File: config.mk
export PLATFORM = asap7
export DESIGN_NAME = hsv_core_alu_fifo
export DESIGN_NICKNAME = d
export VERILOG_FILES = /design/src/rtl/hsv_core_alu_fifo.sv
export SDC_FILE = /design/constraint.sdc
export NUM_CORES = 1
export LEC_CHECK = 0
export ABC_AREA = 1
export BUFFER_PORTS_ARGS = -buffer_cell BUFx2_ASAP7_75t_R
export CORE_ASPECT_RATIO = 1.25
export CORE_MARGIN = 1
export CORE_UTILIZATION = 45
export CORNER = BC
export CTS_CLUSTER_DIAMETER = 20
export DETAILED_ROUTE_END_ITERATION = 12
export SLEW_MARGIN = 30
export SYNTH_ARGS = -nofsm -noshare
export SYNTH_HDL_FRONTEND = slang
export SYNTH_SLANG_ARGS = --single-unit
File: constraint.sdc
# times in ps, capacitances in fF
create_clock -name clk_core -period 576 [get_ports clk_core]
set_input_delay 115.2 -clock clk_core [delete_from_list [all_inputs] [get_ports clk_core]]
set_output_delay 115.2 -clock clk_core [all_outputs]
set_load 1 [all_outputs]
File: src/rtl/hsv_core_alu_fifo.sv
// Two-stage RV32/RV64 integer ALU with a credit-controlled output FIFO.
// Optional MIN/MAX/MINU/MAXU ops (codes 10-13) are enabled by defining HSV_ALU_MINMAX_EN.
module hsv_core_alu_fifo #(
    parameter int XLEN       = 32,
    parameter int TAG_W      = 5,
    parameter int FIFO_DEPTH = 4
) (
    input  logic             clk_core,
    input  logic             rst_core_n,
    input  logic             flush_req,
    output logic             flush_ack,
    input  logic             in_valid,
    output logic             in_ready,
    input  logic [3:0]       in_op,
    input  logic [XLEN-1:0]  in_a,
    input  logic [XLEN-1:0]  in_b,
    input  logic [TAG_W-1:0] in_tag,
    output logic             out_valid,
    input  logic             out_ready,
    output logic [XLEN-1:0]  out_result,
    output logic [TAG_W-1:0] out_tag,
    output logic             out_illegal
);
    localparam int SHW = $clog2(XLEN);
    localparam int PW  = $clog2(FIFO_DEPTH);
    localparam int CW  = PW + 1;
    localparam int EW  = XLEN + TAG_W + 1;
    localparam logic [CW:0] DEPTH_W = (CW + 1)'(FIFO_DEPTH);

    localparam logic [3:0] OP_ADD  = 4'd0;
    localparam logic [3:0] OP_SUB  = 4'd1;
    localparam logic [3:0] OP_SLL  = 4'd2;
    localparam logic [3:0] OP_SLT  = 4'd3;
    localparam logic [3:0] OP_SLTU = 4'd4;
    localparam logic [3:0] OP_XOR  = 4'd5;
    localparam logic [3:0] OP_SRL  = 4'd6;
    localparam logic [3:0] OP_SRA  = 4'd7;
    localparam logic [3:0] OP_OR   = 4'd8;
    localparam logic [3:0] OP_AND  = 4'd9;
`ifdef HSV_ALU_MINMAX_EN
    localparam logic [3:0] OP_MIN  = 4'd10;
    localparam logic [3:0] OP_MAX  = 4'd11;
    localparam logic [3:0] OP_MINU = 4'd12;
    localparam logic [3:0] OP_MAXU = 4'd13;
`endif

    logic             s1_valid_q, s1_valid_d;
    logic [3:0]       s1_op_q, s1_op_d;
    logic [XLEN-1:0]  s1_a_q, s1_a_d, s1_b_q, s1_b_d;
    logic [TAG_W-1:0] s1_tag_q, s1_tag_d;
    logic [CW-1:0]    count_q, count_d;
    logic [PW-1:0]    wr_ptr_q, wr_ptr_d, rd_ptr_q, rd_ptr_d;
    logic             flush_ack_q, flush_ack_d;
    logic [EW-1:0]    fifo_mem_q [FIFO_DEPTH];

    logic [CW:0]      credit;
    logic             accept, wr_en, pop;
    logic [SHW-1:0]   shamt;
    logic             lt_s, lt_u, alu_ill;
    logic [XLEN-1:0]  alu_res;
    logic [EW-1:0]    rd_entry;

    // Credits count the stage 1 slot too, so in_ready never waits on out_ready.
    assign credit    = {1'b0, count_q} + {{CW{1'b0}}, s1_valid_q};
    assign in_ready  = ~flush_req & (credit < DEPTH_W);
    assign accept    = in_valid & in_ready;
    assign out_valid = (count_q != '0) & ~flush_req;
    assign pop       = out_valid & out_ready;
    assign wr_en     = s1_valid_q & ~flush_req;
    assign flush_ack = flush_ack_q;

    assign shamt = s1_b_q[SHW-1:0];
    assign lt_s  = $signed(s1_a_q) < $signed(s1_b_q);
    assign lt_u  = s1_a_q < s1_b_q;

    always_comb begin
        alu_res = '0;
        alu_ill = 1'b0;
        case (s1_op_q)
            OP_ADD:  alu_res = s1_a_q + s1_b_q;
            OP_SUB:  alu_res = s1_a_q - s1_b_q;
            OP_SLL:  alu_res = s1_a_q << shamt;
            OP_SLT:  alu_res = {{(XLEN-1){1'b0}}, lt_s};
            OP_SLTU: alu_res = {{(XLEN-1){1'b0}}, lt_u};
            OP_XOR:  alu_res = s1_a_q ^ s1_b_q;
            OP_SRL:  alu_res = s1_a_q >> shamt;
            OP_SRA:  alu_res = $unsigned($signed(s1_a_q) >>> shamt);
            OP_OR:   alu_res = s1_a_q | s1_b_q;
            OP_AND:  alu_res = s1_a_q & s1_b_q;
`ifdef HSV_ALU_MINMAX_EN
            OP_MIN:  alu_res = lt_s ? s1_a_q : s1_b_q;
            OP_MAX:  alu_res = lt_s ? s1_b_q : s1_a_q;
            OP_MINU: alu_res = lt_u ? s1_a_q : s1_b_q;
            OP_MAXU: alu_res = lt_u ? s1_b_q : s1_a_q;
`endif
            default: alu_ill = 1'b1;
        endcase
    end

    always_comb begin
        s1_valid_d  = accept;
        s1_op_d     = accept ? in_op  : s1_op_q;
        s1_a_d      = accept ? in_a   : s1_a_q;
        s1_b_d      = accept ? in_b   : s1_b_q;
        s1_tag_d    = accept ? in_tag : s1_tag_q;
        flush_ack_d = flush_req;
        wr_ptr_d    = wr_en ? wr_ptr_q + PW'(1) : wr_ptr_q;
        rd_ptr_d    = pop   ? rd_ptr_q + PW'(1) : rd_ptr_q;
        count_d     = count_q;
        case ({wr_en, pop})
            2'b10:   count_d = count_q + CW'(1);
            2'b01:   count_d = count_q - CW'(1);
            default: count_d = count_q;
        endcase
        if (flush_req) begin
            count_d  = '0;
            wr_ptr_d = '0;
            rd_ptr_d = '0;
        end
    end

    always_ff @(posedge clk_core or negedge rst_core_n) begin
        if (!rst_core_n) begin
            s1_valid_q  <= 1'b0;
            s1_op_q     <= '0;
            s1_a_q      <= '0;
            s1_b_q      <= '0;
            s1_tag_q    <= '0;
            count_q     <= '0;
            wr_ptr_q    <= '0;
            rd_ptr_q    <= '0;
            flush_ack_q <= 1'b0;
        end else begin
            s1_valid_q  <= s1_valid_d;
            s1_op_q     <= s1_op_d;
            s1_a_q      <= s1_a_d;
            s1_b_q      <= s1_b_d;
            s1_tag_q    <= s1_tag_d;
            count_q     <= count_d;
            wr_ptr_q    <= wr_ptr_d;
            rd_ptr_q    <= rd_ptr_d;
            flush_ack_q <= flush_ack_d;
        end
    end

    // Storage is deliberately unreset; occupancy alone decides what is visible.
    always_ff @(posedge clk_core) begin
        if (wr_en) fifo_mem_q[wr_ptr_q] <= {alu_ill, s1_tag_q, alu_res};
    end

    assign rd_entry = fifo_mem_q[rd_ptr_q];
    assign {out_illegal, out_tag, out_result} = out_valid ? rd_entry : '0;

endmodule

==> results.ini, run 1 <==
[outcome]
run_status=complete, no violations

[logic_synthesis]
seq_area_frac_synth_pct=22.47
syn_area_um2=335.6
synth_area_per_cell_um2=0.1148
synthCells=2924
ys_warn_count=1
synth_cell_type_count=43
synth_seq_cells=234

[placement]
place_inst=3171
gp_congestion=0.6515
place.port_buffers=118
dpl.hpwl_um=8096

[finish]
multi_input_area_um2=233.6
num_antenna_cells=0
drive_gt1_share_pct=19.26
fin_cells=3199
final_common_cell=AOI21x1
final-seq-area_um2=75.41
final_cell_mix=AOI21x1 (400), AO21x1 (362), NOR2x1 (326)
fill_cells=3957
area_growth_pct=3.549
final_nets=3047

[global_routing]
overflow=0
grt_max_degree=79
grt_pass1_vias=23094
grt_pass1_wl_um=14580
grt_usage_pct=13.82

[routing]
routed_wl_um=10170
dr.first_iter.drc_count=497
drt-wirelength-per-cell_um=3.180
ant_nets=0
vias=26534
vias_per_cell=8.294
drc_errors=0
drt_pass1_iterations=4

[pwr]
power.leakage_nw=210.4
peakVddDrop_mv=2.727
power_density_mw_per_mm2=9961

[timing]
finalClockSkew_ps=6.993
min_period_over_period_pct=72.83
finalHoldViolCount=0
setup_violations=0
period_needed_ps=419.5
tns_ps=0
rsz0062_at_grt=false
maxSlewViolCount=0
hold_ws_ps=43.76
max_freq_mhz=2384
relSlewSlack_pct=38.49
tightest_slew_ps=196.8

[cts]
cts-buffers-inserted=15
clockBufferDepth=3
cts_tree=done
clock-sinks=234
htreeDepth=1
cts_setup_buffers=0
cts-root-buf=BUFx8
hold_buffers=0
path_clk_slew_ps=15
cts_resized=0
clk_latency_ps=67

[hold_path]
hold_depth=2
hp-class=reg2reg

[floorplanning]
die_h_um=32.53
die_x_um=26.43
io_pins=119
initial_core_util_pct=45.57
num_rows=112
core_area_um2=736.5
die-area_um2=859.6

[worst_setup_path]
end_kind=output pin
worstPathArrival_ps=304
crit_type=reg2out
crit_fanout=28
start_kind=flip-flop
cp.required_ps=461
reg2regPathDepth=10

[job]
cap_viol_max_count=0

[synthesized netlist by cell type, drive strengths merged]
library cell | n | share of area, %
AOI21 | 400 | 14
AO21 | 362 | 9.4
NOR2 | 354 | 9.7
NAND2 | 316 | 8.6
OAI21 | 310 | 11
INV | 229 | 3.0
BUF | 197 | 4.9
AND2 | 173 | 4.6
DFFHQN | 152 | 13
DFFASRHQN | 82 | 9.3
AND3 | 81 | 2.1
OA21 | 77 | 2.3
XOR2 | 42 | 2.0
XNOR2 | 25 | 1.2
NAND3 | 24 | 1.1
OR2 | 20 | 0.52
NOR3 | 14 | 0.67
AOI22 | 12 | 0.52
OAI22 | 8 | 0.35
OR4 | 8 | 0.24
OR3 | 7 | 0.18
AO22 | 6 | 0.23
MAJ | 5 | 0.20
AND4 | 4 | 0.12
AOI211 | 4 | 0.21
AOI221 | 3 | 0.18
AO32 | 2 | 0.070
FA | 2 | 0.12
OA211 | 2 | 0.070
AO221 | 1 | 0.043
OR5 | 1 | 0.035
TIEHI | 1 | 0.013
[final timing paths]
check	from	slack (ps)	endpoint
min in group asynchronous	rst_core_n	68	s1_b_q[21]$_DFFE_PN0P_
max in group asynchronous	rst_core_n	433	s1_a_q[2]$_DFFE_PN0P_
worst max-delay path	count_q[0]$_DFFE_PN0P_	157	out_result[10]
worst min-delay path	fifo_mem_q[0][21]$_DFFE_PP_	44	fifo_mem_q[0][21]$_DFFE_PP_
worst min register to register	fifo_mem_q[0][21]$_DFFE_PP_	44	fifo_mem_q[0][21]$_DFFE_PP_
worst max register to register	s1_b_q[1]$_DFFE_PN0P_	178	fifo_mem_q[1][13]$_DFFE_PP_
[sequential cells by signal, indices dropped and copies added, names as in the netlist]
register / count
flush_ack: 1
s1_valid_q: 1
s1_b_q: 32
s1_tag_q: 5
count_q: 3
fifo_mem_q: 152
s1_a_q: 32
wr_ptr_q: 2
s1_op_q: 4
rd_ptr_q: 2
[cell type report]
type                    count  area share [%]
clock buffers              17           1.510
clock inverters             8          0.3650
inverters                 229           2.941
multi-input cells        2263           67.21
flip-flops and latches    234           21.70
well taps                 224           1.880
tie cells                  82           1.032
repair buffers            142           3.365
[per-stage QoR]
step / area (µm²) / setup slack [ps] / utilization (%) / total power, mW
6_report: 347.5 / 156.5 / 47.19 / 3.462
5_1_grt: 347.5 / 142.7 / 47.19 / 3.554
4_1_cts: 346.6 / 151.3 / 47.06 / 3.440
3_5_place_dp: 340.1 / 159.8 / 46.18 / 2.927
3_3_place_gp: 340.1 / 164.1 / 46.18 / 2.916
2_1_floorplan: 339.1 / 241.4 / - / 2.680
[kinds of logic (layout without fill, tap and decap cells)]
logic type / count (synthesis) / count (layout) / synth area share, %
xor gates and xnor gates: 67 / 67 / 3.219
adders and majority gates: 7 / 7 / 0.3171
DFF: 234 / 234 / 22.47
AOI/OAI and AO/OA: 1187 / 1187 / 38.13
buffers and inverters: 426 / 396 / 7.942
other: 1 / 82 / 0.01303
and+or+nand+nor: 1002 / 1002 / 27.91
[metal layers]
layer	wire, µm	GRT usage [%]
M4	900	2.264
M3	5153	29.19
M5	412	3.686
M7	0	0
M2	3707	31.80
M6	0	0
[worst max-delay path, cell delays in order (launching register included)]
cell	delay (ps)
DFFASRHQNx1	53
AND2x2	25
AO21x1	52
BUFx3	57
AOI21x1	20
BUFx2	17
[power by group]
group	internal (mW)	switching [mW]	leakage [nW]
Clock	0.273	0.250	6.06
Combinational	0.726	1.25	174
Sequential	0.816	0.150	30.5
Total	1.81	1.65	210
Power figures use the tool's default switching activity.
==> inputs of run 2 (changes only) <==
--- a/config.mk
+++ b/config.mk
@@ -13,6 +13,7 @@
 export CORNER = BC
 export CTS_CLUSTER_DIAMETER = 20
 export DETAILED_ROUTE_END_ITERATION = 12
+export PLACE_DENSITY = 0.66
 export SLEW_MARGIN = 30
 export SYNTH_ARGS = -nofsm -noshare
 export SYNTH_HDL_FRONTEND = slang
==> constraint.sdc (replaced) <==
# times in ps, capacitances in fF
create_clock -name clk_core -period 340 [get_ports clk_core]
set_input_delay 68 -clock clk_core [delete_from_list [all_inputs] [get_ports clk_core]]
set_output_delay 68 -clock clk_core [all_outputs]
set_load 1 [all_outputs]
==> run 2 against run 1 <==
The run now ends with setup timing unresolved. Combinational power up 72%. Critical path depth up 8. Final cell count up 1.6%. Sequential cell count unchanged. Count of clock-buffer cells in the layout up 5. Clock skew up 1.4 ps. Global-route usage up 0.31 points. Sequential share of layout area down 0.26 points. Die area unchanged. Hold slack worse by 38 ps. Critical endpoint is now fifo_mem_q[3][24]$_DFFE_PP_. Largest power group unchanged.
==> results.ini, run 2 (synthesis gave the netlist of run 1 again) <==
[outcome]
run_status=finished, violations left
violations=setup timing

[global_routing]
grt_pass1_vias=23630  ; +2.3%
grt_max_degree=77  ; -2.5%
overflow=0  ; unchanged
grt_pass1_wl_um=14900  ; +2.2%
grt_usage_pct=14.13  ; +0.31 points

[pwr]
finalPower_mw=5.825  ; +68%
power.leakage_nw=215.0  ; +2.2%
power_density_mw_per_mm2=16560  ; +66%
peakVddDrop_mv=5.297  ; +94%

[routing]
m4RoutedLength_um=1226  ; +36%
drt_pass1_iterations=4  ; unchanged
dr.first_iter.drc_count=546  ; +9.9%
routed_wl_um=10360  ; +1.9%
ant_nets=0  ; unchanged
vias=26975  ; +1.7%
drc_errors=0  ; unchanged
vias_per_cell=8.303  ; about the same
dr_wl_m3_um=5061  ; -1.8%
m2_length_um=3478  ; -6.2%
drt-wirelength-per-cell_um=3.189  ; +0.29%

[finish]
top_register=fifo_mem_q
drive_gt1_share_pct=20.60  ; +1.3 points
final_cell_mix=AOI21x1 (400), AO21x1 (361), NOR2x1 (326)
fin_cells=3249  ; +1.6%
final_nets=3097  ; +1.6%
num_antenna_cells=0  ; unchanged
final_util_pct=47.76  ; +0.58 points
largestRegisters=fifo_mem_q: 152 flops, s1_a_q: 32 flops, s1_b_q: 32 flops
final_common_cell=AOI21x1
largest_reg_flops=152  ; unchanged
area_growth_pct=4.818

[timing]
tns_ps=-11.63  ; -11.63 ps
layout_setup_ws_ps=-3.989  ; -160.5 ps
finalClockSkew_ps=8.402  ; +1.409 ps
max_freq_mhz=2907
relSlewSlack_pct=46.92  ; +8.4 points
setup_violations=4  ; +4
rsz0062_at_grt=false
min_period_over_period_pct=101.2
period_needed_ps=344.0
maxSlewViolCount=0  ; unchanged
finalHoldViolCount=0  ; unchanged
tightest_slew_ps=169.9  ; -26.97 ps

[hold_path]
hp-start=flush_req
hp-class=in2reg

[worst_setup_path]
crit_type=reg2reg
worstPathArrival_ps=394  ; +89 ps
r2r_start=s1_b_q[0]$_DFFE_PN0P_
crit_fanout=34  ; +21%
start_kind=flip-flop
crit_start=s1_b_q[0]$_DFFE_PN0P_
cp.required_ps=390  ; -71 ps
end_kind=flip-flop

[placement]
dpl.hpwl_um=8387  ; +3.6%
place_inst=3225  ; +1.7%
place.port_buffers=118  ; unchanged
gp_congestion=0.7320  ; +12%

[cts]
clock-sinks=234  ; unchanged
path_clk_slew_ps=16  ; about the same
hold_buffers=0  ; unchanged
clk_latency_ps=68  ; about the same
cts_tree=done
cts-root-buf=BUFx8
htreeDepth=1  ; unchanged
cts-buffers-inserted=14  ; -1
clockBufferDepth=3  ; unchanged

[floorplanning]
core_area_um2=736.5  ; unchanged
io_pins=119  ; unchanged
die-area_um2=859.6  ; unchanged
num_rows=112  ; unchanged
initial_core_util_pct=45.57  ; unchanged
die_x_um=26.43  ; unchanged
die_h_um=32.53  ; unchanged

[job]
cap_viol_max_count=0  ; unchanged

-- run 2: path summary, 6_finish.rpt --
check                                              end  slack, ps  cells past startpoint
max in group asynchronous      s1_tag_q[1]$_DFFE_PN0P_        239                      2
setup reg to reg           fifo_mem_q[3][24]$_DFFE_PP_         -4                     13
hold reg to reg            fifo_mem_q[0][30]$_DFFE_PP_         43                      2
hold / removal                     flush_ack$_DFF_PN0_          6                      1
min in group asynchronous       s1_b_q[25]$_DFFE_PN0P_         13                      1
setup / recovery           fifo_mem_q[3][24]$_DFFE_PP_         -4                     13
-- run 2: repair_timing --
| action | 4_1_cts | 5_1_grt |
|---|---|---|
| pin swaps | 0 | 0 |
| setup buffers | 0 | 0 |
| resized for setup | 2 | 2 |
| setup endpoints to repair | 7 | 22 |
-- run 2: per-layer routing --
layer  track usage, %  vias up  part of all wire, %
M1                  -     9837                    -
M2              31.36    14832                   34
M3              28.93     2039                   49
M4              3.508      245                   12
M5              4.907       12                  5.4
M6            0.05780       10                0.077
M7             0.1408        -                 0.22
-- run 2: power breakdown --
part / switching [mW] / internal [mW]
registers: 0.231 / 1.38
clock network: 0.378 / 0.449
logic: 2.14 / 1.25
-- run 2: worst max-delay path: stages, from the launching register on --
cell         delay [ps]
DFFASRHQNx1          59
BUFx6f               24
NOR2x1               29
INVx1                13
AO21x1               22
AOI21x1              14
INVx1                11
AOI21x1              21
OAI21x1              12
NAND2x1              11
NOR2x1               17
OAI21x1              14
NOR2x1               18
AOI21x1              11
-- run 2: final cells by class --
| type | count | area (µm²) |
|---|---|---|
| Tie cell | 82 | 3.587 |
| Multi-Input combinational cell | 2263 | 233.6 |
| Clock buffer | 22 | 5.468 |
| Fill cell | 3847 | 384.7 |
| Tap cell | 224 | 6.532 |
| Sequential cell | 234 | 75.41 |
| Timing Repair Buffer | 193 | 16.62 |
| Inverter | 229 | 10.22 |
| Clock inverter | 2 | 0.3645 |
-- run 2: stage by stage --
step	hold WS (ps)	cell area, µm²	setup WS (ps)
CTS	5.016	351.7	6.145
global route	5.048	351.8	2.862
global placement	43.14	345.9	38.88
finish	6.243	351.8	-3.989
detailed placement	43.05	345.9	35.46
floorplan	42.16	339.1	35.40
==> inputs of run 3 (changes only) <==
--- a/config.mk
+++ b/config.mk
@@ -7,13 +7,16 @@
 export LEC_CHECK = 0
 export ABC_AREA = 1
 export BUFFER_PORTS_ARGS = -buffer_cell BUFx2_ASAP7_75t_R
+export CELL_PAD_IN_SITES_DETAIL_PLACEMENT = 2
+export CELL_PAD_IN_SITES_GLOBAL_PLACEMENT = 2
 export CORE_ASPECT_RATIO = 1.25
 export CORE_MARGIN = 1
-export CORE_UTILIZATION = 45
+export CORE_UTILIZATION = 37
 export CORNER = BC
 export CTS_CLUSTER_DIAMETER = 20
 export DETAILED_ROUTE_END_ITERATION = 12
-export PLACE_DENSITY = 0.66
+export PLACE_DENSITY_LB_ADDON = 0.1
+export SKIP_LAST_GASP = 1
 export SLEW_MARGIN = 30
 export SYNTH_ARGS = -nofsm -noshare
 export SYNTH_HDL_FRONTEND = slang
==> run 3 against run 2 <==
The flow now finishes without violations. Fmax rose by 3.6%. Final area rose by 2.2%. Critical endpoint is now out_result[27]. Largest power group unchanged. Clock power rose by 11%. Hold slack improved by 3.4 ps.
==> results.ini, run 3 (synthesis gave the netlist of run 1 again) <==
[hold_path]
hold_end=s1_b_q[9]$_DFFE_PN0P_
hp-start=in_b[9]
hold_depth=2  ; +1
hp-class=in2reg

[timing]
min_period_over_period_pct=97.68  ; -3.5 points
layout_setup_ws_ps=7.893  ; +11.88 ps
hold_ws_ps=9.610  ; +3.367 ps
max_freq_mhz=3011  ; +3.6%
maxSlewViolCount=0  ; unchanged
tns_ps=0  ; +11.63 ps
relSlewSlack_pct=59.86  ; +13 points
tightest_slew_ps=128.5  ; -41.41 ps
setup_violations=0  ; -4
period_needed_ps=332.1  ; -11.88 ps
finalHoldViolCount=0  ; unchanged
rsz0062_at_grt=true
finalClockSkew_ps=8.606  ; +0.2044 ps

[routing]
dr.first_iter.drc_count=316  ; -42%
m2_length_um=4675  ; +34%
routed_wl_um=12530  ; +21%
dr_wl_m3_um=6766  ; +34%
vias=27235  ; +0.96%
drt-wirelength-per-cell_um=3.712  ; +16%
drc_errors=0  ; unchanged
drt_pass1_iterations=5  ; +1
ant_nets=0  ; unchanged
m4RoutedLength_um=716  ; -42%
vias_per_cell=8.070  ; -2.8%

[finish]
fin_cells=3375  ; +3.9%
largestRegisters=fifo_mem_q: 152 flops, s1_a_q: 32 flops, s1_b_q: 32 flops
top_register=fifo_mem_q
final_common_cell=AOI21x1
largest_reg_flops=152  ; unchanged
area_growth_pct=7.129
final_cell_mix=AOI21x1 (400), AO21x1 (361), NOR2x1 (326)
final_nets=3134  ; +1.2%
fill_cells=5840  ; +52%
drive_gt1_share_pct=21.64  ; +1.0 points
fin_area_um2=359.5  ; +2.2%
num_antenna_cells=0  ; unchanged
final_util_pct=39.93  ; -7.8 points

[worst_setup_path]
r2r-end=fifo_mem_q[2][16]$_DFFE_PP_
critical_path.top_delay_family=flip-flops
crit_type=reg2out
end_kind=output pin
crit_buf_inv=3  ; unchanged
worstPathArrival_ps=264  ; -130 ps
crit_chain=INVx4 -> BUFx6f -> AO21x1 -> AO21x1 -> AOI21x1 -> BUFx2
crit_fanout=36  ; +5.9%
reg2reg_slack_ps=20  ; +24 ps
cp.required_ps=272  ; -118 ps
r2r_start=s1_b_q[4]$_DFFE_PN0P_
reg2regPathDepth=11  ; -2
start_kind=flip-flop
crit_path_top_delay_cell=DFFASRHQNx1
max_stage_delay_ps=59  ; about the same
crit_path_frequent_cell=AO21x1

[pwr]
power.leakage_nw=220.4  ; +2.5%
finalPower_mw=6.032  ; +3.6%
peakVddDrop_mv=6.494  ; +23%
power_density_mw_per_mm2=16780  ; +1.3%

[cts]
htreeDepth=1  ; unchanged
path_clk_slew_ps=15  ; -2 ps
cts-root-buf=BUFx8
cts_tree=done
cts-buffers-inserted=16  ; +2
clockBufferDepth=3  ; unchanged
clk_latency_ps=72  ; +4 ps
clock-sinks=234  ; unchanged

[outcome]
run_status=complete, no violations

[placement]
gp_congestion=0.6775  ; -7.4%
place_area_um2=351.4  ; +1.6%
place_inst=3341  ; +3.6%
place_ws_ps=30.87  ; -4.589 ps
dpl.hpwl_um=10350  ; +23%
place.port_buffers=118  ; unchanged

[global_routing]
overflow=0  ; unchanged
grt_pass1_wl_um=17420  ; +17%
grt_pass1_vias=25358  ; +7.3%
grt_max_degree=77  ; unchanged
grt_usage_pct=14.28  ; +0.15 points

[floorplanning]
die_x_um=28.94  ; +9.5%
core_area_um2=900.3  ; +22%
io_pins=119  ; unchanged
die_h_um=35.67  ; +9.7%
die-area_mm2=0.001032  ; +20%
initial_core_util_pct=37.27  ; -8.3 points
num_rows=124  ; +11%

[job]
cap_viol_max_count=0  ; unchanged

-- run 3: cell types whose count changed in the layout (fill, tap and decap cells not counted), moves of 2 or more --
| cell | delta |
|---|---|
| BUFx3 | +18 |
| BUFx6f | +13 |
| BUFx16f | +3 |
| BUFx2 | +2 |
| BUFx24 | -2 |
| BUFx8 | +2 |
-- run 3: what timing repair did --
action	4_1_cts	5_1_grt
setup buffers	0	1
endpoints found under the setup margin	0	32
hold buffers	1	0
resized for setup	0	6
endpoints found under the hold margin	1	0
-- run 3: worst reg2reg max path: stages (launching register included) --
cell and delay, ps:
DFFASRHQNx1 65, INVx2 16, BUFx6f 22, OR4x1 50
BUFx3 33, AOI21x1 17, NOR2x1 14, NAND2x1 16
NOR2x1 11, OAI21x1 11, NOR2x1 29, AOI21x1 18
-- run 3: cell type report --
cell class              count  area [µm²]  share of cell area, %
multi-input cells        2263       233.6                  64.97
clock inverters             5       1.429                 0.3974
flip-flops and latches    234       75.41                  20.97
clock buffers              23       5.570                  1.549
repair inverters            1     0.05832                0.01622
tie cells                  82       3.587                 0.9976
repair buffers            227       20.59                  5.726
inverters                 229       10.25                  2.851
well taps                 311       9.069                  2.522
-- run 3: where the power goes --
| group | internal [mW] | switching [mW] | leakage (nW) |
|---|---|---|---|
| Clock | 0.476 | 0.444 | 6.27 |
| Combinational | 1.27 | 2.24 | 184 |
| Sequential | 1.38 | 0.225 | 30.5 |
| Total | 3.13 | 2.91 | 220 |
-- run 3: how the worst max path moves through the flow --
stage	from	to	slack (ps)	cells after the start
after CTS	rd_ptr_q[0]$_DFFE_PN0P_	out_tag[3]	5	6
final	rd_ptr_q[0]$_DFFE_PN0P_	out_result[27]	8	6
after global routing	count_q[0]$_DFFE_PN0P_	out_result[22]	-2	5
after global placement	s1_b_q[4]$_DFFE_PN0P_	fifo_mem_q[0][16]$_DFFE_PP_	35	11
after floorplan	s1_b_q[1]$_DFFE_PN0P_	fifo_mem_q[2][18]$_DFFE_PP_	35	15
after detailed placement	s1_op_q[3]$_DFFE_PN0P_	fifo_mem_q[3][16]$_DFFE_PP_	31	10
-- run 3: per-layer routing --
metal,vias up,track usage (%),part of all wire [%]
M7,-,0,0.016
M6,2,0,0
M5,2,2.767,2.9
M4,139,1.669,5.7
M3,1189,32.83,54
M2,15992,30.97,37
M1,9911,-,-
